This design was run with modified .lib files in place of the original ASAP7 PDK's. Gate delays, capacitances and power were changed (see the excerpt below), so these are not the results of the original ASAP7. The PDK's .lef, .gds and wire RC files are unchanged.

### src/rtl/ram_arb.sv
// ram_arb: two-master arbiter in front of one port of a byte-enabled RAM.
//
// A grant is combinational. When master X is granted, its request appears on
// the RAM port in the same cycle. The RAM returns registered read data one
// cycle later, and mX_rvalid marks that cycle for reads and writes alike.
// While the other master is also requesting, one master can hold the port
// for at most BURST consecutive grants. Contention from IDLE is resolved by
// a prio bit that always points at the master that lost the last grant.
//
// Handshake: a master raises mX_req and keeps req/addr/wdata/we stable until
// the cycle mX_gnt is high. The access completes in that cycle. mX_rvalid
// pulses exactly one cycle later, with mX_rdata carrying ram_rdata.
//
// Parameters
//   SCALE  RAM byte-address width (2**SCALE bytes)
//   BURST  max consecutive grants to one master under contention (1..15)
//
// Ports
//   clk, rst                 clock, asynchronous active-high reset
//   mX_req/addr/wdata/we     master X request (we == 0 means read)
//   mX_gnt/rvalid/rdata      master X grant and read return
//   ram_oe/addr/wdata/we     RAM port command (all zero with no grant)
//   ram_rdata                RAM registered read data
//   dbg_state_o              FSM state: 0 IDLE, 1 OWN0, 2 OWN1
//   dbg_run_o, dbg_prio_o    run counter and prio register
//
// Optional feature: define RAM_ARB_PROTOCOL_CHECK_EN to add a
// simulation-only protocol checker. It stops the simulation on an unstable
// pending request, an illegal byte-enable pattern or an out-of-range BURST.

module ram_arb #(
    parameter int SCALE = 10,
    parameter int BURST = 4
) (
    input  logic             clk,
    input  logic             rst,
    input  logic             m0_req,
    input  logic [SCALE-1:0] m0_addr,
    input  logic [31:0]      m0_wdata,
    input  logic [3:0]       m0_we,
    output logic             m0_gnt,
    output logic             m0_rvalid,
    output logic [31:0]      m0_rdata,
    input  logic             m1_req,
    input  logic [SCALE-1:0] m1_addr,
    input  logic [31:0]      m1_wdata,
    input  logic [3:0]       m1_we,
    output logic             m1_gnt,
    output logic             m1_rvalid,
    output logic [31:0]      m1_rdata,
    output logic             ram_oe,
    output logic [SCALE-1:0] ram_addr,
    output logic [31:0]      ram_wdata,
    output logic [3:0]       ram_we,
    input  logic [31:0]      ram_rdata,
    output logic [1:0]       dbg_state_o,
    output logic [3:0]       dbg_run_o,
    output logic             dbg_prio_o
);

    typedef enum logic [1:0] {
        ST_IDLE = 2'd0,
        ST_OWN0 = 2'd1,
        ST_OWN1 = 2'd2
    } state_e;

    localparam logic [3:0] BURST_L = 4'(BURST);

    state_e     state_q, state_d;
    logic [3:0] run_q, run_d;
    logic       prio_q, prio_d;      // 0 selects m0, 1 selects m1
    logic       rvalid0_q, rvalid1_q;

    logic       gnt0_c, gnt1_c;
    logic       run_below;
    logic [3:0] run_inc;

    assign run_below = (run_q < BURST_L);
    assign run_inc   = (run_q == 4'hF) ? 4'hF : run_q + 4'd1;

    // ------------------------------------------------------------------
    // State register
    // ------------------------------------------------------------------
    always_ff @(posedge clk or posedge rst) begin
        if (rst) begin
            state_q <= ST_IDLE;
            run_q   <= 4'd0;
            prio_q  <= 1'b0;
        end else begin
            state_q <= state_d;
            run_q   <= run_d;
            prio_q  <= prio_d;
        end
    end

    // ------------------------------------------------------------------
    // Next-state logic, including the grant decision
    // ------------------------------------------------------------------
    always_comb begin
        gnt0_c  = 1'b0;
        gnt1_c  = 1'b0;
        state_d = ST_IDLE;
        run_d   = 4'd0;
        prio_d  = prio_q;

        // No grant is issued while reset is asserted.
        if (!rst) begin
            if (m0_req && !m1_req) begin
                gnt0_c = 1'b1;
            end else if (m1_req && !m0_req) begin
                gnt1_c = 1'b1;
            end else if (m0_req && m1_req) begin
                case (state_q)
                    ST_OWN0: begin
                        if (run_below) gnt0_c = 1'b1;
                        else           gnt1_c = 1'b1;
                    end
                    ST_OWN1: begin
                        if (run_below) gnt1_c = 1'b1;
                        else           gnt0_c = 1'b1;
                    end
                    default: begin
                        if (prio_q) gnt1_c = 1'b1;
                        else        gnt0_c = 1'b1;
                    end
                endcase
            end
        end

        // The run counter counts consecutive grants to the current owner.
        // It restarts at 1 when ownership changes or when leaving IDLE.
        if (gnt0_c) begin
            state_d = ST_OWN0;
            run_d   = (state_q == ST_OWN0) ? run_inc : 4'd1;
            prio_d  = 1'b1;
        end else if (gnt1_c) begin
            state_d = ST_OWN1;
            run_d   = (state_q == ST_OWN1) ? run_inc : 4'd1;
            prio_d  = 1'b0;
        end
    end

    // ------------------------------------------------------------------
    // Output logic
    // ------------------------------------------------------------------
    always_comb begin
        m0_gnt    = gnt0_c;
        m1_gnt    = gnt1_c;
        ram_oe    = 1'b0;
        ram_addr  = '0;
        ram_wdata = '0;
        ram_we    = '0;
        if (gnt0_c) begin
            ram_oe    = 1'b1;
            ram_addr  = m0_addr;
            ram_wdata = m0_wdata;
            ram_we    = m0_we;
        end else if (gnt1_c) begin
            ram_oe    = 1'b1;
            ram_addr  = m1_addr;
            ram_wdata = m1_wdata;
            ram_we    = m1_we;
        end
        m0_rvalid   = rvalid0_q;
        m1_rvalid   = rvalid1_q;
        m0_rdata    = rvalid0_q ? ram_rdata : 32'h0;
        m1_rdata    = rvalid1_q ? ram_rdata : 32'h0;
        dbg_state_o = state_q;
        dbg_run_o   = run_q;
        dbg_prio_o  = prio_q;
    end

    // Response tracking. An asynchronous reset drops any response that is
    // still in flight.
    always_ff @(posedge clk or posedge rst) begin
        if (rst) begin
            rvalid0_q <= 1'b0;
            rvalid1_q <= 1'b0;
        end else begin
            rvalid0_q <= gnt0_c;
            rvalid1_q <= gnt1_c;
        end
    end

`ifdef RAM_ARB_PROTOCOL_CHECK_EN
    // ------------------------------------------------------------------
    // Simulation-only protocol checker
    // ------------------------------------------------------------------
    logic             c_req   [2];
    logic             c_gnt   [2];
    logic [SCALE-1:0] c_addr  [2];
    logic [31:0]      c_wdata [2];
    logic [3:0]       c_we    [2];

    logic             p_pend_q  [2];
    logic [SCALE-1:0] p_addr_q  [2];
    logic [31:0]      p_wdata_q [2];
    logic [3:0]       p_we_q    [2];
    int unsigned      cyc_q;

    always_comb begin
        c_req[0]   = m0_req;
        c_gnt[0]   = gnt0_c;
        c_addr[0]  = m0_addr;
        c_wdata[0] = m0_wdata;
        c_we[0]    = m0_we;
        c_req[1]   = m1_req;
        c_gnt[1]   = gnt1_c;
        c_addr[1]  = m1_addr;
        c_wdata[1] = m1_wdata;
        c_we[1]    = m1_we;
    end

    always @(posedge clk or posedge rst) begin
        if (rst) begin
            cyc_q <= 0;
            for (int m = 0; m < 2; m++) begin
                p_pend_q[m]  <= 1'b0;
                p_addr_q[m]  <= '0;
                p_wdata_q[m] <= '0;
                p_we_q[m]    <= '0;
            end
        end else begin
            cyc_q <= cyc_q + 1;
            if (BURST < 1 || BURST > 15) begin
                $display("ram_arb protocol: cycle %0d master none: BURST=%0d out of range",
                         cyc_q, BURST);
                $finish;
            end
            for (int m = 0; m < 2; m++) begin
                // A request left ungranted last cycle must be presented again unchanged.
                if (p_pend_q[m] && (!c_req[m] || c_addr[m] != p_addr_q[m] ||
                    c_wdata[m] != p_wdata_q[m] || c_we[m] != p_we_q[m])) begin
                    $display("ram_arb protocol: cycle %0d master m%0d changed a pending request",
                             cyc_q, m);
                    $finish;
                end
                if (c_req[m] && !(c_we[m] == 4'b0000 || c_we[m] == 4'b0001 ||
                                  c_we[m] == 4'b0011 || c_we[m] == 4'b1111)) begin
                    $display("ram_arb protocol: cycle %0d master m%0d illegal we=%b",
                             cyc_q, m, c_we[m]);
                    $finish;
                end
                p_pend_q[m]  <= c_req[m] && !c_gnt[m];
                p_addr_q[m]  <= c_addr[m];
                p_wdata_q[m] <= c_wdata[m];
                p_we_q[m]    <= c_we[m];
            end
        end
    end
`else
    // Checker disabled: no extra logic.
`endif

endmodule

### config.mk
export PLATFORM = asap7
export DESIGN_NAME = ram_arb
export DESIGN_NICKNAME = d
export VERILOG_FILES = /design/src/rtl/ram_arb.sv
export SDC_FILE = /design/constraint.sdc
export NUM_CORES = 1
export LEC_CHECK = 0
export BUFFER_PORTS_ARGS = -buffer_cell BUFx2_ASAP7_75t_R
export CORE_AREA = 1 1 9.5 9.7
export CORNER = TC
export DETAILED_ROUTE_END_ITERATION = 7
export DIE_AREA = 0 0 10.5 10.7
export PLACE_DENSITY = 0.86
export SKIP_CTS_REPAIR_TIMING = 1
export SLEW_MARGIN = 25
export SYNTH_ARGS = -nofsm -noshare
export SYNTH_HDL_FRONTEND = slang
export SYNTH_SLANG_ARGS = --single-unit
export TC_NLDM_LIB_FILES = /design/modified/asap7sc7p5t_AO_RVT_TT_nldm_211120.lib /design/modified/asap7sc7p5t_INVBUF_RVT_TT_nldm_220122.lib /design/modified/asap7sc7p5t_OA_RVT_TT_nldm_211120.lib /design/modified/asap7sc7p5t_SIMPLE_RVT_TT_nldm_211120.lib /design/modified/asap7sc7p5t_SEQ_RVT_TT_nldm_220123.lib
### constraint.sdc
# times in ps, capacitances in fF
create_clock -name clk -period 219 [get_ports clk]
set_clock_uncertainty 10 [all_clocks]
set_input_delay 21.9 -clock clk [delete_from_list [all_inputs] [get_ports clk]]
set_output_delay 21.9 -clock clk [all_outputs]
set_load 5 [all_outputs]
### asap7_excerpts/config.mk
# Some lines of asap7/config.mk
# A value set with ?= is a default, which the design's own settings replace.
export DONT_USE_CELLS          = *x1p*_ASAP7* *xp*_ASAP7*
export DONT_USE_CELLS          += SDF* ICG*
export PLACE_DENSITY ?= 0.60
export MIN_ROUTING_LAYER       ?= M2
export MIN_CLK_ROUTING_LAYER   ?= M4
export MAX_ROUTING_LAYER       ?= M7
### asap7_excerpts/tech.lef
# Some lines of asap7/lef/asap7_tech_1x_201209.lef
LAYER M1
  TYPE ROUTING ;
  DIRECTION VERTICAL ;
  PITCH 0.036 ;
  WIDTH 0.018 ;
END M1
LAYER M2
  TYPE ROUTING ;
  DIRECTION HORIZONTAL ;
  WIDTH 0.018 ;
  PITCH 0.045 0.036 ;
END M2
LAYER M3
  TYPE ROUTING ;
  DIRECTION VERTICAL ;
  PITCH 0.036 ;
  WIDTH 0.018 ;
END M3
LAYER M4
  TYPE ROUTING ;
  DIRECTION HORIZONTAL ;
  PITCH 0.048 ;
  WIDTH 0.024 ;
END M4
LAYER M5
  TYPE ROUTING ;
  DIRECTION VERTICAL ;
  PITCH 0.048 ;
  WIDTH 0.024 ;
END M5
LAYER M6
  TYPE ROUTING ;
  DIRECTION HORIZONTAL ;
  PITCH 0.064 ;
  WIDTH 0.032 ;
END M6
LAYER M7
  TYPE ROUTING ;
  DIRECTION VERTICAL ;
  PITCH 0.064 ;
  WIDTH 0.032 ;
  TYPE ROUTING ;
  DIRECTION VERTICAL ;
END M7
# Some lines of asap7/lef/asap7sc7p5t_28_R_1x_220121a.lef
SITE asap7sc7p5t
  CLASS CORE ;
  SIZE 0.054 BY 0.270 ;
END asap7sc7p5t
### asap7_excerpts/setRC.tcl
# Some lines of asap7/setRC.tcl
# kohm/um and fF/um, for estimates until the routed wires are extracted.
set_layer_rc -layer M2 -resistance 4.62311E-02 -capacitance 1.84542E-01
set_layer_rc -layer M3 -resistance 3.63251E-02 -capacitance 1.53955E-01
set_layer_rc -layer M4 -resistance 2.03083E-02 -capacitance 1.89434E-01
set_layer_rc -layer M5 -resistance 1.93005E-02 -capacitance 1.71593E-01
set_layer_rc -layer M6 -resistance 1.18619E-02 -capacitance 1.76146E-01
set_layer_rc -layer M7 -resistance 1.25311E-02 -capacitance 1.47030E-01
set_wire_rc -signal -resistance 3.23151E-02 -capacitance 1.73323E-01
set_wire_rc -clock -resistance 5.13971E-02 -capacitance 1.44549E-01
### asap7_excerpts/modified/cells.lib
/* modified .lib: these are not the original PDK's values */
/* Excerpt of the modified library that the flow read. It holds, for a selection of cell families,
   the type with the most instances after synthesis of the first run. It also covers part of the
   worst setup path after synthesis of the first run. Some of that path's arcs have their delay
   table, with only the index points near the path's slews and loads. Of an arc's conditions, only
   those that set its delay on the path are kept. Further tables are examples, with their first few
   index points only. Units and nominal conditions, the same in each file, are given once. Other
   cells, attributes and tables are omitted. */
/* /design/modified/asap7sc7p5t_AO_RVT_TT_nldm_211120.lib (modified) */
library (asap7sc7p5t_AO_RVT_TT_nldm_211120) {
  delay_model : table_lookup;
  capacitive_load_unit (1,ff);
  leakage_power_unit : "1pW";
  time_unit : "1ps";
  voltage_unit : "1V";
  input_threshold_pct_fall : 50;
  input_threshold_pct_rise : 50;
  nom_voltage : 0.7;
  output_threshold_pct_fall : 50;
  output_threshold_pct_rise : 50;
  slew_lower_threshold_pct_fall : 10;
  slew_lower_threshold_pct_rise : 10;
  slew_upper_threshold_pct_fall : 90;
  slew_upper_threshold_pct_rise : 90;
  lu_table_template (delay_template_7x7_x1) {
    variable_1 : input_net_transition;
    variable_2 : total_output_net_capacitance;
  }
  power_lut_template (power_template_7x7_x1) {
    variable_1 : input_transition_time;
    variable_2 : total_output_net_capacitance;
  }
  cell (AO32x1_ASAP7_75t_R) {
    area : 0.11664;
    leakage_power () {
      value : 96.3479;
    }
    pin (Y) {
      direction : output;
      function : "(A1 * A2 * A3) + (B1 * B2)";
      max_capacitance : 46.08;
      timing () {
        related_pin : "B1";
        timing_sense : positive_unate;
        timing_type : combinational;
        when : "(A1 * A2 * !A3 * B2)";
        cell_rise (delay_template_7x7_x1) {
          index_1 ("5, 10, 20");
          index_2 ("2.88, 5.76, 11.52");
          values ( \
            "25.7502, 34.9487, 52.5905", \
            "26.9677, 36.1758, 53.8232", \
            "29.338, 38.5519, 56.2031" \
          );
        }
      }
      internal_power () {
        related_pin : "B2";
        when : "(!A1 * !A2 * !A3 * B1)";
        rise_power (power_template_7x7_x1) {
          index_1 ("5, 10");
          index_2 ("0.72, 1.44");
          values ( \
            "0.0544485, 0.0564233", \
            "0.0531108, 0.0550628" \
          );
        }
      }
    }
    pin (A1) {
      direction : input;
      capacitance : 0.547615;
    }
    pin (A2) {
      direction : input;
      capacitance : 0.45439;
    }
    pin (A3) {
      direction : input;
      capacitance : 0.507206;
    }
    pin (B1) {
      direction : input;
      capacitance : 0.482926;
    }
    pin (B2) {
      direction : input;
      capacitance : 0.437235;
    }
  }
}
/* /design/modified/asap7sc7p5t_INVBUF_RVT_TT_nldm_220122.lib (modified) */
library (asap7sc7p5t_INVBUF_RVT_TT_nldm_211120) {
  lu_table_template (delay_template_7x7_x1) {
    variable_1 : input_net_transition;
    variable_2 : total_output_net_capacitance;
  }
  cell (BUFx2_ASAP7_75t_R) {
    area : 0.0729;
    leakage_power () {
      value : 51.8419;
    }
    pin (Y) {
      direction : output;
      function : "A";
      max_capacitance : 92.16;
    }
    pin (A) {
      direction : input;
      capacitance : 0.603735;
    }
  }
  cell (BUFx3_ASAP7_75t_R) {
    area : 0.08748;
    pin (Y) {
      direction : output;
      function : "A";
      max_capacitance : 92.16;
      timing () {
        related_pin : "A";
        timing_sense : positive_unate;
        timing_type : combinational;
        cell_rise (delay_template_7x7_x1) {
          index_1 ("10, 20, 40");
          index_2 ("2.88, 5.76, 11.52");
          values ( \
            "10.9217, 13.2842, 17.6997", \
            "12.7515, 15.0982, 19.4663", \
            "15.7186, 18.1045, 22.5277" \
          );
        }
      }
    }
    pin (A) {
      direction : input;
      capacitance : 0.711437;
    }
  }
  cell (INVx1_ASAP7_75t_R) {
    area : 0.04374;
    leakage_power () {
      value : 23.0215;
    }
    pin (Y) {
      direction : output;
      function : "!A";
      max_capacitance : 46.08;
    }
    pin (A) {
      direction : input;
      capacitance : 0.60133;
    }
  }
  cell (INVx3_ASAP7_75t_R) {
    area : 0.0729;
    pin (Y) {
      direction : output;
      function : "!A";
      max_capacitance : 92.16;
      timing () {
        related_pin : "A";
        timing_sense : negative_unate;
        timing_type : combinational;
        cell_rise (delay_template_7x7_x1) {
          index_1 ("40, 80");
          index_2 ("2.88, 5.76, 11.52");
          values ( \
            "11.1036, 15.0829, 20.9958", \
            "15.0129, 20.4814, 28.6953" \
          );
        }
      }
    }
    pin (A) {
      direction : input;
      capacitance : 1.71385;
    }
  }
}
/* /design/modified/asap7sc7p5t_OA_RVT_TT_nldm_211120.lib (modified) */
library (asap7sc7p5t_OA_RVT_TT_nldm_211120) {
  lu_table_template (delay_template_7x7_x1) {
    variable_1 : input_net_transition;
    variable_2 : total_output_net_capacitance;
  }
  cell (OA21x2_ASAP7_75t_R) {
    area : 0.10206;
    leakage_power () {
      value : 120.919;
    }
    pin (Y) {
      direction : output;
      function : "(A1 * B) + (A2 * B)";
      max_capacitance : 92.16;
      timing () {
        related_pin : "A1";
        timing_sense : positive_unate;
        timing_type : combinational;
        cell_rise (delay_template_7x7_x1) {
          index_1 ("5, 10");
          index_2 ("1.44, 2.88, 5.76");
          values ( \
            "15.5658, 18.2874, 23.0111", \
            "16.6882, 19.4079, 24.1258" \
          );
        }
      }
    }
    pin (A1) {
      direction : input;
      capacitance : 0.576871;
    }
    pin (A2) {
      direction : input;
      capacitance : 0.608287;
    }
    pin (B) {
      direction : input;
      capacitance : 0.59556;
    }
  }
}
/* /design/modified/asap7sc7p5t_SIMPLE_RVT_TT_nldm_211120.lib (modified) */
library (asap7sc7p5t_SIMPLE_RVT_TT_nldm_211120) {
  lu_table_template (delay_template_7x7_x1) {
    variable_1 : input_net_transition;
    variable_2 : total_output_net_capacitance;
  }
  power_lut_template (power_template_7x7_x1) {
    variable_1 : input_transition_time;
    variable_2 : total_output_net_capacitance;
  }
  cell (AND2x2_ASAP7_75t_R) {
    area : 0.08748;
    leakage_power () {
      value : 82.3823;
    }
    pin (Y) {
      direction : output;
      function : "(A * B)";
      max_capacitance : 92.16;
      internal_power () {
        related_pin : "B";
        rise_power (power_template_7x7_x1) {
          index_1 ("5, 10, 20");
          index_2 ("1.44, 2.88");
          values ( \
            "0.147081, 0.15374", \
            "0.144241, 0.150826", \
            "0.139123, 0.142945" \
          );
        }
      }
    }
    pin (A) {
      direction : input;
      capacitance : 0.41566;
    }
    pin (B) {
      direction : input;
      capacitance : 0.452637;
    }
  }
  cell (AND3x2_ASAP7_75t_R) {
    area : 0.10206;
    pin (Y) {
      direction : output;
      function : "(A * B * C)";
      max_capacitance : 92.16;
      timing () {
        related_pin : "C";
        timing_sense : positive_unate;
        timing_type : combinational;
        cell_rise (delay_template_7x7_x1) {
          index_1 ("5, 10, 20");
          index_2 ("1.44, 2.88");
          values ( \
            "23.6324, 27.127", \
            "24.4599, 27.9712", \
            "25.9194, 29.4237" \
          );
        }
      }
    }
    pin (A) {
      direction : input;
      capacitance : 0.507794;
    }
    pin (B) {
      direction : input;
      capacitance : 0.473692;
    }
    pin (C) {
      direction : input;
      capacitance : 0.502338;
    }
  }
  cell (MAJx2_ASAP7_75t_R) {
    area : 0.13122;
    leakage_power () {
      value : 133.716;
    }
    pin (Y) {
      direction : output;
      function : "(A * B) + (A * C) + (B * C)";
      max_capacitance : 92.16;
      timing () {
        related_pin : "A";
        timing_sense : positive_unate;
        timing_type : combinational;
        when : "(!B * C)";
        cell_rise (delay_template_7x7_x1) {
          index_1 ("10, 20, 40");
          index_2 ("1.44, 2.88, 5.76");
          values ( \
            "18.415, 21.3264, 26.3446", \
            "20.9531, 23.8482, 28.8909", \
            "25.3304, 28.2649, 33.3182" \
          );
        }
      }
    }
    pin (A) {
      direction : input;
      capacitance : 0.53188;
    }
    pin (B) {
      direction : input;
      capacitance : 1.00366;
    }
    pin (C) {
      direction : input;
      capacitance : 0.853519;
    }
  }
  cell (NAND2x1_ASAP7_75t_R) {
    area : 0.08748;
    leakage_power () {
      value : 75.7255;
    }
    pin (Y) {
      direction : output;
      function : "(!A) + (!B)";
      max_capacitance : 46.08;
      timing () {
        related_pin : "A";
        timing_sense : negative_unate;
        timing_type : combinational;
        cell_rise (delay_template_7x7_x1) {
          index_1 ("5, 10, 20");
          index_2 ("0.72, 1.44");
          values ( \
            "6.74512, 8.67185", \
            "7.86013, 9.8501", \
            "10.238, 12.1904" \
          );
        }
      }
    }
    pin (A) {
      direction : input;
      capacitance : 0.841656;
    }
    pin (B) {
      direction : input;
      capacitance : 0.841781;
    }
  }
  cell (NOR2x1_ASAP7_75t_R) {
    area : 0.08748;
    leakage_power () {
      value : 50.8789;
    }
    pin (Y) {
      direction : output;
      function : "(!A * !B)";
      max_capacitance : 46.08;
      timing () {
        related_pin : "A";
        timing_sense : negative_unate;
        timing_type : combinational;
        cell_rise (delay_template_7x7_x1) {
          index_1 ("5, 10, 20");
          index_2 ("0.72, 1.44, 2.88");
          values ( \
            "8.73638, 11.3774, 16.5801", \
            "10.1517, 12.8136, 18.0434", \
            "12.3989, 15.3609, 20.6188" \
          );
        }
      }
    }
    pin (A) {
      direction : input;
      capacitance : 0.961306;
    }
    pin (B) {
      direction : input;
      capacitance : 0.976493;
    }
  }
  cell (OR5x1_ASAP7_75t_R) {
    area : 0.11664;
    leakage_power () {
      value : 50.7026;
    }
    pin (Y) {
      direction : output;
      function : "(A) + (B) + (C) + (D) + (E)";
      max_capacitance : 46.08;
      timing () {
        related_pin : "A";
        timing_sense : positive_unate;
        timing_type : combinational;
        cell_rise (delay_template_7x7_x1) {
          index_1 ("5, 10");
          index_2 ("0.72, 1.44, 2.88");
          values ( \
            "16.0451, 19.1847, 24.9507", \
            "17.7247, 20.8395, 26.5886" \
          );
        }
      }
    }
    pin (A) {
      direction : input;
      capacitance : 0.506328;
    }
    pin (B) {
      direction : input;
      capacitance : 0.460274;
    }
    pin (C) {
      direction : input;
      capacitance : 0.458646;
    }
    pin (D) {
      direction : input;
      capacitance : 0.459263;
    }
    pin (E) {
      direction : input;
      capacitance : 0.495825;
    }
  }
  cell (TIEHIx1_ASAP7_75t_R) {
    area : 0.04374;
    leakage_power () {
      value : 0.640088;
    }
    pin (H) {
      direction : output;
      function : "1";
    }
  }
}
/* /design/modified/asap7sc7p5t_SEQ_RVT_TT_nldm_220123.lib (modified) */
library (asap7sc7p5t_SEQ_RVT_TT_nldm_220123) {
  lu_table_template (delay_template_7x7) {
    variable_1 : input_net_transition;
    variable_2 : total_output_net_capacitance;
  }
  power_lut_template (passive_power_template_7x1) {
    variable_1 : input_transition_time;
  }
  cell (DFFASRHQNx1_ASAP7_75t_R) {
    area : 0.37908;
    leakage_power () {
      value : 193.332;
    }
    pin (QN) {
      direction : output;
      function : "IQN";
      max_capacitance : 46.08;
      timing () {
        related_pin : "CLK";
        timing_sense : non_unate;
        timing_type : rising_edge;
        cell_fall (delay_template_7x7) {
          index_1 ("5, 10");
          index_2 ("1.44, 2.88, 5.76, 11.52");
          values ( \
            "49.9944, 57.8058, 69.355, 87.9436", \
            "51.4778, 59.293, 70.8421, 89.4348" \
          );
        }
      }
    }
    pin (CLK) {
      direction : input;
      capacitance : 0.361061;
      internal_power () {
        when : "(!D * !RESETN * !SETN * !QN)";
        rise_power (passive_power_template_7x1) {
          index_1 ("5, 10, 20");
          values ( \
            "0.160208, 0.158465, 0.155537" \
          );
        }
      }
    }
    pin (D) {
      direction : input;
      capacitance : 0.43811;
    }
    pin (RESETN) {
      direction : input;
      capacitance : 0.577036;
    }
    pin (SETN) {
      direction : input;
      capacitance : 0.841971;
    }
    ff (IQN,IQNN) {
      clear : "!SETN";
      clocked_on : "CLK";
      next_state : "!D";
      preset : "!RESETN";
    }
  }
}
(results with the modified .lib)
# ---- Word level (Yosys, flattened, before mapping)
# Index checks and enable logic that the tools add are counted.
dict set report totals {
  reg_bits 9
  input_bits 128
  out_inout_bits 122
  wordCells 49
}
dict set report classes {
  n_addsub 1
  magnitude_cmp 1
  eq_ne 3
  muxes 33
  n_reduce_logical 6
}
# operator n
set ops {}
lappend ops {{2-to-1 mux 32 bit} 4}
lappend ops {{2-to-1 mux 4 bit} 7}
lappend ops {{2-to-1 mux 10 bit} 2}
lappend ops {{2-to-1 mux 1 bit} 16}
lappend ops {{adder 4 x 1 -> 4 bit (second input constant)} 1}
lappend ops {{equality test 4 bit (second input constant)} 1}
lappend ops {{< comparator 4 x 3 -> 1 bit (second input constant)} 1}
lappend ops {{2-to-1 mux 2 bit} 2}
lappend ops {{one-hot mux 1 bit (2 select lines)} 2}
lappend ops {{logical AND 1 bit} 3}
lappend ops {{equality test 2 x 1 -> 1 bit (second input constant)} 1}
lappend ops {{equality test 2 bit (second input constant)} 1}
lappend ops {{logical NOT 1 bit} 2}
lappend ops {{nonzero test 2 bit} 1}

# ---- Longest topological paths before layout
# Gate-level depths: netlist of the first run.
dict set report logic_depth {
  ltp_word 9
  ltp_mapped 7
  mapped_depth_nobuf 5
}

# ---- Worst setup path after synthesis of the first run
# OpenSTA, ideal clock, no wires.
dict set report synth_path {
  path_type {register to output}
  start {register state_q[0], in the netlist dbg_state_o[0]}
  end {output ram_addr[1]}
  arrival_ps 201.5
  required_time_ps 187.1
  setup_slack_ps -14.4
  stages_incl_launch_ff 7
  n_path_buf 1
  cell_sequence {DFFASRHQNx1 > INVx3 > MAJx2 > AO221x1 > AND3x2 > BUFx3 > AO32x1}
}
dict set report synth_via {
  elab_cells_between_ends 14
  classes_between {2 x eq/ne; 12 x mux}
}
# item line
set synth_rtl {}
lappend synth_rtl {{from (decl)} 69} ;# state_e state_q, state_d;
lappend synth_rtl {{from (signal assigned)} 90} ;# state_q <= state_d;
lappend synth_rtl {{equality test 2 bit / equality test 2 x 1 -> 1 bit (equally long branches)} 113} ;# case (state_q)
lappend synth_rtl {{one-hot mux 1 bit (2 select lines) (*)} 113}
lappend synth_rtl {{2-to-1 mux 1 bit (*)} 112} ;# end else if (m0_req && m1_req) begin
lappend synth_rtl {{2-to-1 mux 1 bit (*)} 110} ;# end else if (m1_req && !m0_req) begin
lappend synth_rtl {{2-to-1 mux 1 bit (*)} 108} ;# if (m0_req && !m1_req) begin
lappend synth_rtl {{2-to-1 mux 1 bit (*)} 107} ;# if (!rst) begin
lappend synth_rtl {{named net m0_gnt} 41} ;# output logic m0_gnt,
lappend synth_rtl {{2-to-1 mux 10 bit (*)} 153} ;# if (gnt0_c) begin
lappend synth_rtl {{to (decl)} 52} ;# output logic [SCALE-1:0] ram_addr,
# The timed path passes the listed nets; every way through them passes the cells marked *.

# ---- Worst setup path after layout of the first run
dict set report layout_path {
  start {register run_q[3], in the netlist dbg_run_o[3]}
  end {output ram_wdata[20]}
}
dict set report layout_via {
  elab_chain_cells 9
  elab_cells_between_ends 15
  classes_between {1 x order compare; 14 x mux}
}
# item line
set layout_lines {}
lappend layout_lines {{from (decl)} 70} ;# logic [3:0] run_q, run_d;
lappend layout_lines {{from (signal assigned)} 91} ;# run_q <= run_d;
lappend layout_lines {{< comparator 4 x 3 -> 1 bit (*)} 78} ;# assign run_below = (run_q < BURST_L);
lappend layout_lines {{2-to-1 mux 1 bit} {115, 119}}
lappend layout_lines {{one-hot mux 1 bit (2 select lines)} 113}
lappend layout_lines {{2-to-1 mux 1 bit} 112}
lappend layout_lines {{2-to-1 mux 1 bit} 110}
lappend layout_lines {{2-to-1 mux 1 bit} 108}
lappend layout_lines {{2-to-1 mux 1 bit} 107}
lappend layout_lines {{2-to-1 mux 32 bit} 158} ;# end else if (gnt1_c) begin
lappend layout_lines {{2-to-1 mux 32 bit (*)} 153}
lappend layout_lines {{to (decl)} 53} ;# output logic [31:0] ram_wdata,
# Every way passes the cells marked *; elsewhere a longest branch is shown, timed or not.

# ---- Use of the excerpt's cells after synthesis of the first run
# cell n area_um2
set synth_cell_usage {}
lappend synth_cell_usage {AND2x2 66 5.774}
lappend synth_cell_usage {AO32x1 26 3.033}
lappend synth_cell_usage {BUFx2 19 1.385}
lappend synth_cell_usage {INVx1 9 0.394}
lappend synth_cell_usage {DFFASRHQNx1 7 2.654}
lappend synth_cell_usage {OR5x1 4 0.467}
lappend synth_cell_usage {OA21x2 4 0.408}
lappend synth_cell_usage {NAND2x1 2 0.175}
lappend synth_cell_usage {MAJx2 1 0.131}
lappend synth_cell_usage {AND3x2 1 0.102}
lappend synth_cell_usage {BUFx3 1 0.087}
lappend synth_cell_usage {NOR2x1 1 0.087}
lappend synth_cell_usage {INVx3 1 0.073}
lappend synth_cell_usage {TIEHIx1 1 0.044}
lappend synth_cell_usage {{other types (13)} 40 4.841}
lappend synth_cell_usage {total 183 19.654}

# ---- Slew, load and delay along the worst setup path after synthesis of the first run
# OpenSTA, ideal clock, no wires.
dict set report synth_path_start {
  path_type {register to output}
  launch_clk_at_ps 0.0
}
# cell pins edges input_slew_ps fanout load_fF arc_delay_ps out_arrival_ps
set synth_arcs {}
lappend synth_arcs {DFFASRHQNx1 CLK->QN rise->fall 0.0 6 4.48 62.7 62.7}
lappend synth_arcs {INVx3 A->Y fall->rise 41.5 10 5.19 14.5 77.2}
lappend synth_arcs {MAJx2 A->Y rise->rise 16.6 2 1.79 20.8 98.0}
lappend synth_arcs {AO221x1 A2->Y rise->rise 11.4 2 0.98 22.3 120.3}
lappend synth_arcs {AND3x2 C->Y rise->rise 12.1 3 2.67 27.8 148.0}
lappend synth_arcs {BUFx3 A->Y rise->rise 16.7 11 9.92 17.7 165.7}
lappend synth_arcs {AO32x1 B1->Y rise->rise 18.5 1 5.00 35.8 201.5}
dict set report synth_capture {
  arrival_ps 201.5
  required_time_ps 187.1
  setup_slack_ps -14.4
}

(results with the modified .lib)
==> metrics.yaml, run 1 <==
status:
  outcome: "complete, but fails checks"
  violations: "negative setup slack"
yosys:
  yosysUniqueCellTypes: 27
  synth_warnings: 1
  synth_seq_cells: 7
  syn_area_sq_um: 19.7
  avgSynthCellArea_sq_um: 0.107
  seq_area_frac_synth_pct: 13.5
  synthCells: 183
critical_path:
  cp-end-kind: "output pin"
  arrival_ps: 213
  path_max_fanout: 16
  worstSetupPathType: "flop to output pin"
  start_kind: "flop"
  crit_required_ps: 187
drt:
  num_vias: 3157
  drtIter0Drc: 59
  wirelength_um: 1060
  drt_drc_violations_left: 0
  post_drt_wl_per_cell_um: 2.11
  via_per_inst: 6.30
  ant_nets: 0
  drt_pass1_iterations: 4
floorplanning:
  initial_utilization_pct: 27.9
  rows: 31
  coreArea_sq_um: 70.5
  die-area_sq_um: 112
  die_y_um: 10.7
  dieWidth_um: 10.5
  io_pins: 250
placement:
  io_buffers: 249
  gp_congestion: 0.614
  post_dp_cell_area_sq_um: 39.8
  hpwl_um: 844
finish:
  final_common_cell: "BUFx2"
  fin_util_pct: 62.7
  final_area_sq_um: 44.2
  drive_gt1_share_pct: 89.7
  final_cell_mix: "204 x BUFx2, 66 x AND2x2, 52 x BUFx6f"
  nets: 568
  fillers: 380
  n_antenna_cell: 0
  area_growth_pct: 125
job:
  cap_violations: 0
global_routing:
  track_usage_pct: 9.64
  grt_pass1_vias: 2982
  grt_max_degree: 58
  overflow: 0
  grt_pass1_wl_um: 1410
clock_tree:
  root_buffer: "BUFx2"
  htreeDepth: 1
  numClockSinks: 7
  clk_pin_slew_ps: 7
  cts_inserted_buffers: 3
  clk_latency_ps: 20
  cts_tree: "built"
  clock_path_buffers: 2
sta:
  slew_violations: 0
  rsz0062_at_grt: "true"
  clock.fmax_mhz: 4080
  tightestPinTransition_ps: 73.9
  timing.hold.ws_ps: 12.9
  hold_viol_final: 0
  finalSetupViolations: 47
  fin_ws_ps: -26.3
  finalCriticalPeriod_ps: 245
  maxSlewHeadroom_pct: 76.9
  setup_tns_ps: -1109
  fin_crit_sh_pct: 112
pwr:
  power.density_nw_per_um2: 6430
  vdd_drop_max_v: 0.00170
  power_leakage_uw: 0.0241
min_path:
  hold_class: "input port to flop"
==> power by group <==
group          switching (uW)  internal [uW]  leakage [uW]
Clock                    11.9           11.1     0.0000893
Combinational             142            101        0.0233
Sequential               1.92           16.7      0.000724
Total                     155            129        0.0241
==> path summary, 6_finish.rpt <==
check / start / to / slack, ps / cells past startpoint
worst max-delay path: dbg_run_o[3]$_DFF_PP0_ / ram_wdata[20] / -26 / 8
worst min-delay path: m1_req / dbg_prio_o$_DFFE_PP0P_ / 13 / 3
worst max register to register: m1_rvalid$_DFF_PP0_ / dbg_run_o[1]$_DFF_PP0_ / 14 / 6
worst min register to register: dbg_run_o[3]$_DFF_PP0_ / dbg_run_o[3]$_DFF_PP0_ / 50 / 2
max in group asynchronous: rst / dbg_run_o[1]$_DFF_PP0_ / 164 / 3
min in group asynchronous: rst / m1_rvalid$_DFF_PP0_ / 16 / 3
==> per-layer routing <==
layer | wire [um] | track usage [%] | up-vias
M1 | - | - | 1200
M2 | 300 | 17.1 | 1533
M3 | 453 | 17.2 | 345
M4 | 246 | 9.30 | 79
M5 | 57 | 4.24 | 0
M6 | 0 | 0 | 0
M7 | 0 | 0 | -
==> kinds of logic after synthesis <==
logic type | count (synthesis) | synth area share, %
compound gates | 59 | 36.2
fa+ha+maj | 1 | 0.668
buf+inv | 34 | 12.4
flops | 7 | 13.5
other cells | 1 | 0.223
simple gates | 81 | 37.0
==> stage by stage <==
| step | worst slack (ps) | std cells | power (uW) |
|---|---|---|---|
| 2_1_floorplan | -11.7 | 189 | 153 |
| 3_3_place_gp | -0.696 | 492 | 227 |
| 3_5_place_dp | -3.09 | 492 | 229 |
| 4_1_cts | -25.6 | 496 | 253 |
| 5_1_grt | -29.9 | 501 | 294 |
| 6_report | -26.3 | 501 | 284 |
==> flip-flops by register name (all words and copies together) (netlist names) <==
name	cells
m1_rvalid	1
dbg_prio_o	1
dbg_state_o	1
dbg_run_o	4
==> worst max-delay path, stage by stage, from the launching register on <==
cell	delay, ps
DFFASRHQNx1	55
NAND2x1	16
OA21x2	19
BUFx3	9
AOI22x1	9
OA21x2	24
BUFx6f	13
AO32x2	31
BUFx6f	11
==> cell usage after synthesis, drive strengths merged <==
cell,number,area (sq um)
AND2,66,5.77
INV,11,0.525
AO32,46,5.66
DFFASRHQN,7,2.65
OR5,4,0.467
AOI21,1,0.117
AOI22,1,0.146
AND4,1,0.102
NAND2,2,0.175
TIEHI,1,0.0437
OAI21,1,0.117
OR4,3,0.306
NOR2,1,0.0875
AO21,2,0.175
BUF,23,1.91
AND3,3,0.277
OA211,3,0.350
AO221,1,0.146
OR3,1,0.0875
OA21,4,0.408
MAJ,1,0.131
==> final cells by class <==
type                    count  area, sq um  share of cell area (%)
inverters                  11        0.525                    1.19
clock buffers               3        0.219                   0.495
tie cells                   7        0.306                   0.693
well taps                  62         1.81                    4.09
flip-flops and latches      7         2.65                    6.00
repair buffers            269         23.7                    53.5
clock inverters             1       0.0437                  0.0989
multi-input cells         141         15.0                    33.9
(Power assumes the default switching activity.)
==> run 2, diff against run 1 <==
- CORE_AREA: 1 1 9.5 9.7 -> 1 1 9.2 9.4
- DIE_AREA: 0 0 10.5 10.7 -> 0 0 10.2 10.4
- PLACE_DENSITY: 0.86 -> 0.88
- clock period: 219 -> 310 ps (I/O delays scaled with it)
(results with the modified .lib)
==> run 2 against run 1 <==
Compared with the run above:
- first-iteration DRC count rose by 53%
- global-route usage up 0.97 points
- register-to-register slack better by 69 ps
- the flow now finishes without violations
- die area is 5.6% lower
- final cell count is 3.6% lower
- non-clock buffer count down 16
- power down 39%
- combinational power is 42% lower
- clock power fell by 27%
- count of clock-buffer cells in the layout stayed put
- sequential power shrank 24%
==> metrics.yaml, run 2 (synthesized netlist as in run 1, its figures left out) <==
status:
  outcome: "complete, no violations"
drt:
  dr_wl_m3_um: 396
  num_vias: 3058
  via_per_inst: 6.33
  post_drt_wl_per_cell_um: 2.06
  drtIter0Drc: 90
  wl_m2_um: 272
  drt_pass1_iterations: 4
  wl_m4_um: 253
  wirelength_um: 997
  drt_drc_violations_left: 0
  ant_nets: 0
finish:
  drive_gt1_share_pct: 83.5
  largest_reg_flops: 4
  final_area_sq_um: 38.5
  n_antenna_cell: 0
  area_growth_pct: 96.0
  seqCellArea_sq_um: 2.65
  final_cell_mix: "252 x BUFx2, 66 x AND2x2, 26 x AO32x1"
  nets: 552
  multi_input_area_sq_um: 14.5
  fillers: 357
  final_common_cell: "BUFx2"
  fin_util_pct: 58.3
critical_path:
  worstSetupPathType: "flop to output pin"
  arrival_ps: 252
  reg2reg_from: "dbg_state_o[0]$_DFF_PP0_"
  start_kind: "flop"
  path_max_fanout: 49
  cp-end-kind: "output pin"
  crit_required_ps: 269
  critPathLaunch: "dbg_run_o[2]$_DFF_PP0_"
floorplanning:
  io_pins: 250
  dieWidth_um: 10.2
  die-area_sq_um: 106
  initial_utilization_pct: 29.8
  die_y_um: 10.4
  rows: 30
  coreArea_sq_um: 66.0
pwr:
  vdd_drop_max_v: 0.00106
  p_comb_share_pct: 82.0
  intPower_uw: 69.7
  p_sw_uw: 103
  p_sw_share_pct: 59.6
  p_clk_share_pct: 9.7
  power_frac_seq_pct: 8.3
  power_leakage_uw: 0.0189
  power.density_nw_per_um2: 4490
sta:
  rsz0062_at_grt: "false"
  fin_crit_sh_pct: 94.4
  finalSetupViolations: 0
  finalCriticalPeriod_ps: 293
  maxSlewHeadroom_pct: 65.7
  clock.fmax_mhz: 3420
  slew_violations: 0
  setup_tns_ps: 0
  hold_viol_final: 0
  tightestPinTransition_ps: 110
global_routing:
  track_usage_pct: 10.6
  overflow: 0
  grt_pass1_vias: 2913
  grt_max_degree: 58
  grt_pass1_wl_um: 1460
min_path:
  hold_class: "input port to async pin"
placement:
  gp_congestion: 0.634
  io_buffers: 249
  hpwl_um: 859
  post_dp_cell_area_sq_um: 38.3
job:
  cap_violations: 0
clock_tree:
  clk_latency_ps: 20
  cts_tree: "built"
  clk_pin_slew_ps: 8
  cts_inserted_buffers: 3
  clock_path_buffers: 2
  numClockSinks: 7
  htreeDepth: 1
  root_buffer: "BUFx2"
==> run 2: changes by cell type in the layout (fill, tap and decap cells not counted) <==
cell	change
AND3x2	+1
AND3x4	-1
AO32x1	+25
AO32x2	-25
BUFx2	+48
BUFx3	-11
BUFx4f	-1
BUFx6f	-52
==> run 2: metrics by stage <==
step	worst slack, ps	hold slack, ps	cells	total power (uW)
4_1_cts	18.6	20.8	483	174
3_3_place_gp	46.7	42.5	479	155
3_5_place_dp	42.2	43.1	479	156
2_1_floorplan	67.5	28.2	189	107
5_1_grt	9.03	20.0	483	181
6_report	17.2	19.5	483	173
==> run 2: critical path: stages, from the launching register on <==
cell	delay, ps
DFFASRHQNx1	66
NAND2x1	18
OA21x2	20
AO221x1	22
AND3x2	24
BUFx3	28
AO32x2	32
BUFx2	15
==> run 2: routing by layer <==
metal / GRT usage [%] / vias to the layer above / part of all wire, %
M6: 0 / 0 / 0
M2: 19.5 / 1428 / 27
M3: 18.3 / 375 / 40
M1: - / 1168 / -
M4: 10.3 / 87 / 25
M5: 4.94 / 0 / 7.4
M7: 0 / - / 0
==> run 2: area by class of cell <==
type                            count  share of cell area (%)
Sequential cell                     7                    6.89
Multi-Input combinational cell    141                    37.7
Clock inverter                      1                   0.114
Inverter                           11                    1.36
Timing Repair Buffer              253                    48.0
Clock buffer                        3                   0.568
Tap cell                           60                    4.54
Tie cell                            7                   0.795
==> run 2: final timing paths <==
check	cells past startpoint	slack, ps	to
max in group asynchronous	3	249	dbg_run_o[1]$_DFF_PP0_
worst max register to register	4	82	m1_rvalid$_DFF_PP0_
worst max-delay path	7	17	ram_wdata[23]
min in group clk	3	21	dbg_prio_o$_DFFE_PP0P_
worst min register to register	1	51	dbg_run_o[3]$_DFF_PP0_
worst min-delay path	3	20	m1_rvalid$_DFF_PP0_
==> run 2: power by group through the flow <==
stage                     clock [uW]  combinational, uW  sequential, uW
after floorplan                    0               92.8            14.2
after global placement             0                141            14.4
after detailed placement           0                142            14.5
after CTS                       17.2                142            14.3
after global routing            18.9                147            14.5
final                           16.8                142            14.3
==> run 3, diff against run 2 <==
- RECOVER_POWER: not set -> 25
(results with the modified .lib)
==> run 3 against run 2 <==
Compared with the run above:
- die area stayed put
- hold slack better by 2.0 ps
- critical path depth is 1 lower
- via count is 1.0% higher
- count of clock-buffer cells in the layout stayed put
- cell area is 0.11% lower
- critical endpoint unchanged
==> metrics.yaml, run 3 (synthesized netlist as in run 1, its figures left out) <==
drt:
  drtIter0Drc: 91
  drt_drc_violations_left: 0
  ant_nets: 0
  via_per_inst: 6.40
  wirelength_um: 997
  num_vias: 3089
  drt_pass1_iterations: 4
  post_drt_wl_per_cell_um: 2.06
sta:
  maxSlewHeadroom_pct: 63.5
  tightestPinTransition_ps: 117
  setup_tns_ps: 0
  slew_violations: 0
  fin_crit_sh_pct: 94.9
  finalSetupViolations: 0
  finalCriticalPeriod_ps: 294
  rsz0062_at_grt: "false"
  hold_viol_final: 0
  clock.fmax_mhz: 3400
pwr:
  vdd_drop_max_v: 0.00106
  power_frac_seq_pct: 8.3
  p_sw_uw: 103
  finalPower_uw: 173
  p_clk_share_pct: 9.7
  intPower_uw: 69.5
  p_comb_share_pct: 82.0
  power_leakage_uw: 0.0188
  power.density_nw_per_um2: 4490
  p_sw_share_pct: 59.7
placement:
  gp_congestion: 0.634
  hpwl_um: 859
  io_buffers: 249
global_routing:
  grt_max_degree: 58
  overflow: 0
  grt_pass1_vias: 2913
  grt_pass1_wl_um: 1460
  track_usage_pct: 10.6
critical_path:
  cp-end-kind: "output pin"
  worstSetupPathType: "flop to output pin"
  critPathLaunch: "dbg_run_o[2]$_DFF_PP0_"
  reg2reg_from: "dbg_state_o[0]$_DFF_PP0_"
  path_max_fanout: 47
  start_kind: "flop"
  arrival_ps: 253
  crit_required_ps: 269
  r2r_cells: 4
finish:
  seqCellArea_sq_um: 2.65
  nets: 552
  n_antenna_cell: 0
  final_cell_mix: "255 x BUFx2, 66 x AND2x2, 26 x AO32x1"
  area_growth_pct: 95.8
  fillers: 359
  final_common_cell: "BUFx2"
  drive_gt1_share_pct: 83.5
  largest_reg_flops: 4
  multi_input_area_sq_um: 14.5
floorplanning:
  coreArea_sq_um: 66.0
  die_y_um: 10.4
  initial_utilization_pct: 29.8
  rows: 30
  io_pins: 250
  dieWidth_um: 10.2
  die-area_sq_um: 106
job:
  cap_violations: 0
min_path:
  holdCritStartpoint: "m1_req"
  hold_class: "input port to flop"
  min_path_cells: 3
clock_tree:
  clk_pin_slew_ps: 8
  cts_tree: "built"
  htreeDepth: 1
  cts_inserted_buffers: 3
  root_buffer: "BUFx2"
  clock_path_buffers: 2
  numClockSinks: 7
  clk_latency_ps: 20
status:
  outcome: "complete, no violations"
-- run 3: final timing paths --
kind                                             to  slack (ps)
max                                   ram_wdata[23]          16
min                          dbg_prio_o$_DFFE_PP0P_          22
max reg2reg                     m1_rvalid$_DFF_PP0_          80
min reg2reg                  dbg_run_o[3]$_DFF_PP0_          52
max in group asynchronous    dbg_run_o[1]$_DFF_PP0_         236
min in group asynchronous  dbg_state_o[0]$_DFF_PP0_          28
-- run 3: routing by layer --
metal,routed length (um),global-route usage (%)
M2,269,19.5
M3,401,18.3
M4,255,10.3
M5,71,4.94
M6,0,0
M7,0,0
-- run 3: power by group through the flow --
stage	clock network (uW)	registers (uW)	logic, uW
floorplan	0	14.2	92.8
global placement	0	14.4	141
detailed placement	0	14.5	142
CTS	17.2	14.3	142
global route	18.9	14.5	147
finish	16.8	14.3	142
-- run 3: critical path, cell delays in order (launching register included) --
cell and delay [ps]:
DFFASRHQNx1 66, NAND2x1 19, OA21x2 20, AOI22x1 10, OA21x2 53, AO32x2 43, BUFx2 15
-- run 3: metrics by stage --
| stage | instance area, sq um | utilization [%] | setup slack, ps | hold WS, ps | cells |
|---|---|---|---|---|---|
| CTS | 38.5 | 58.3 | 18.6 | 20.8 | 483 |
| finish | 38.5 | 58.3 | 15.9 | 21.6 | 483 |
| detailed placement | 38.3 | 57.9 | 42.2 | 43.1 | 479 |
| global route | 38.5 | 58.3 | 9.03 | 20.0 | 483 |
| global placement | 38.3 | 57.9 | 46.7 | 42.5 | 479 |
| floorplan | 19.9 | - | 67.5 | 28.2 | 189 |
-- run 3: layout make-up --
class                   count  area share [%]
repair buffers            253            48.0
clock inverters             1           0.114
well taps                  60            4.55
clock buffers               3           0.568
tie cells                   7           0.796
inverters                  11            1.36
flip-flops and latches      7            6.90
multi-input cells         141            37.7
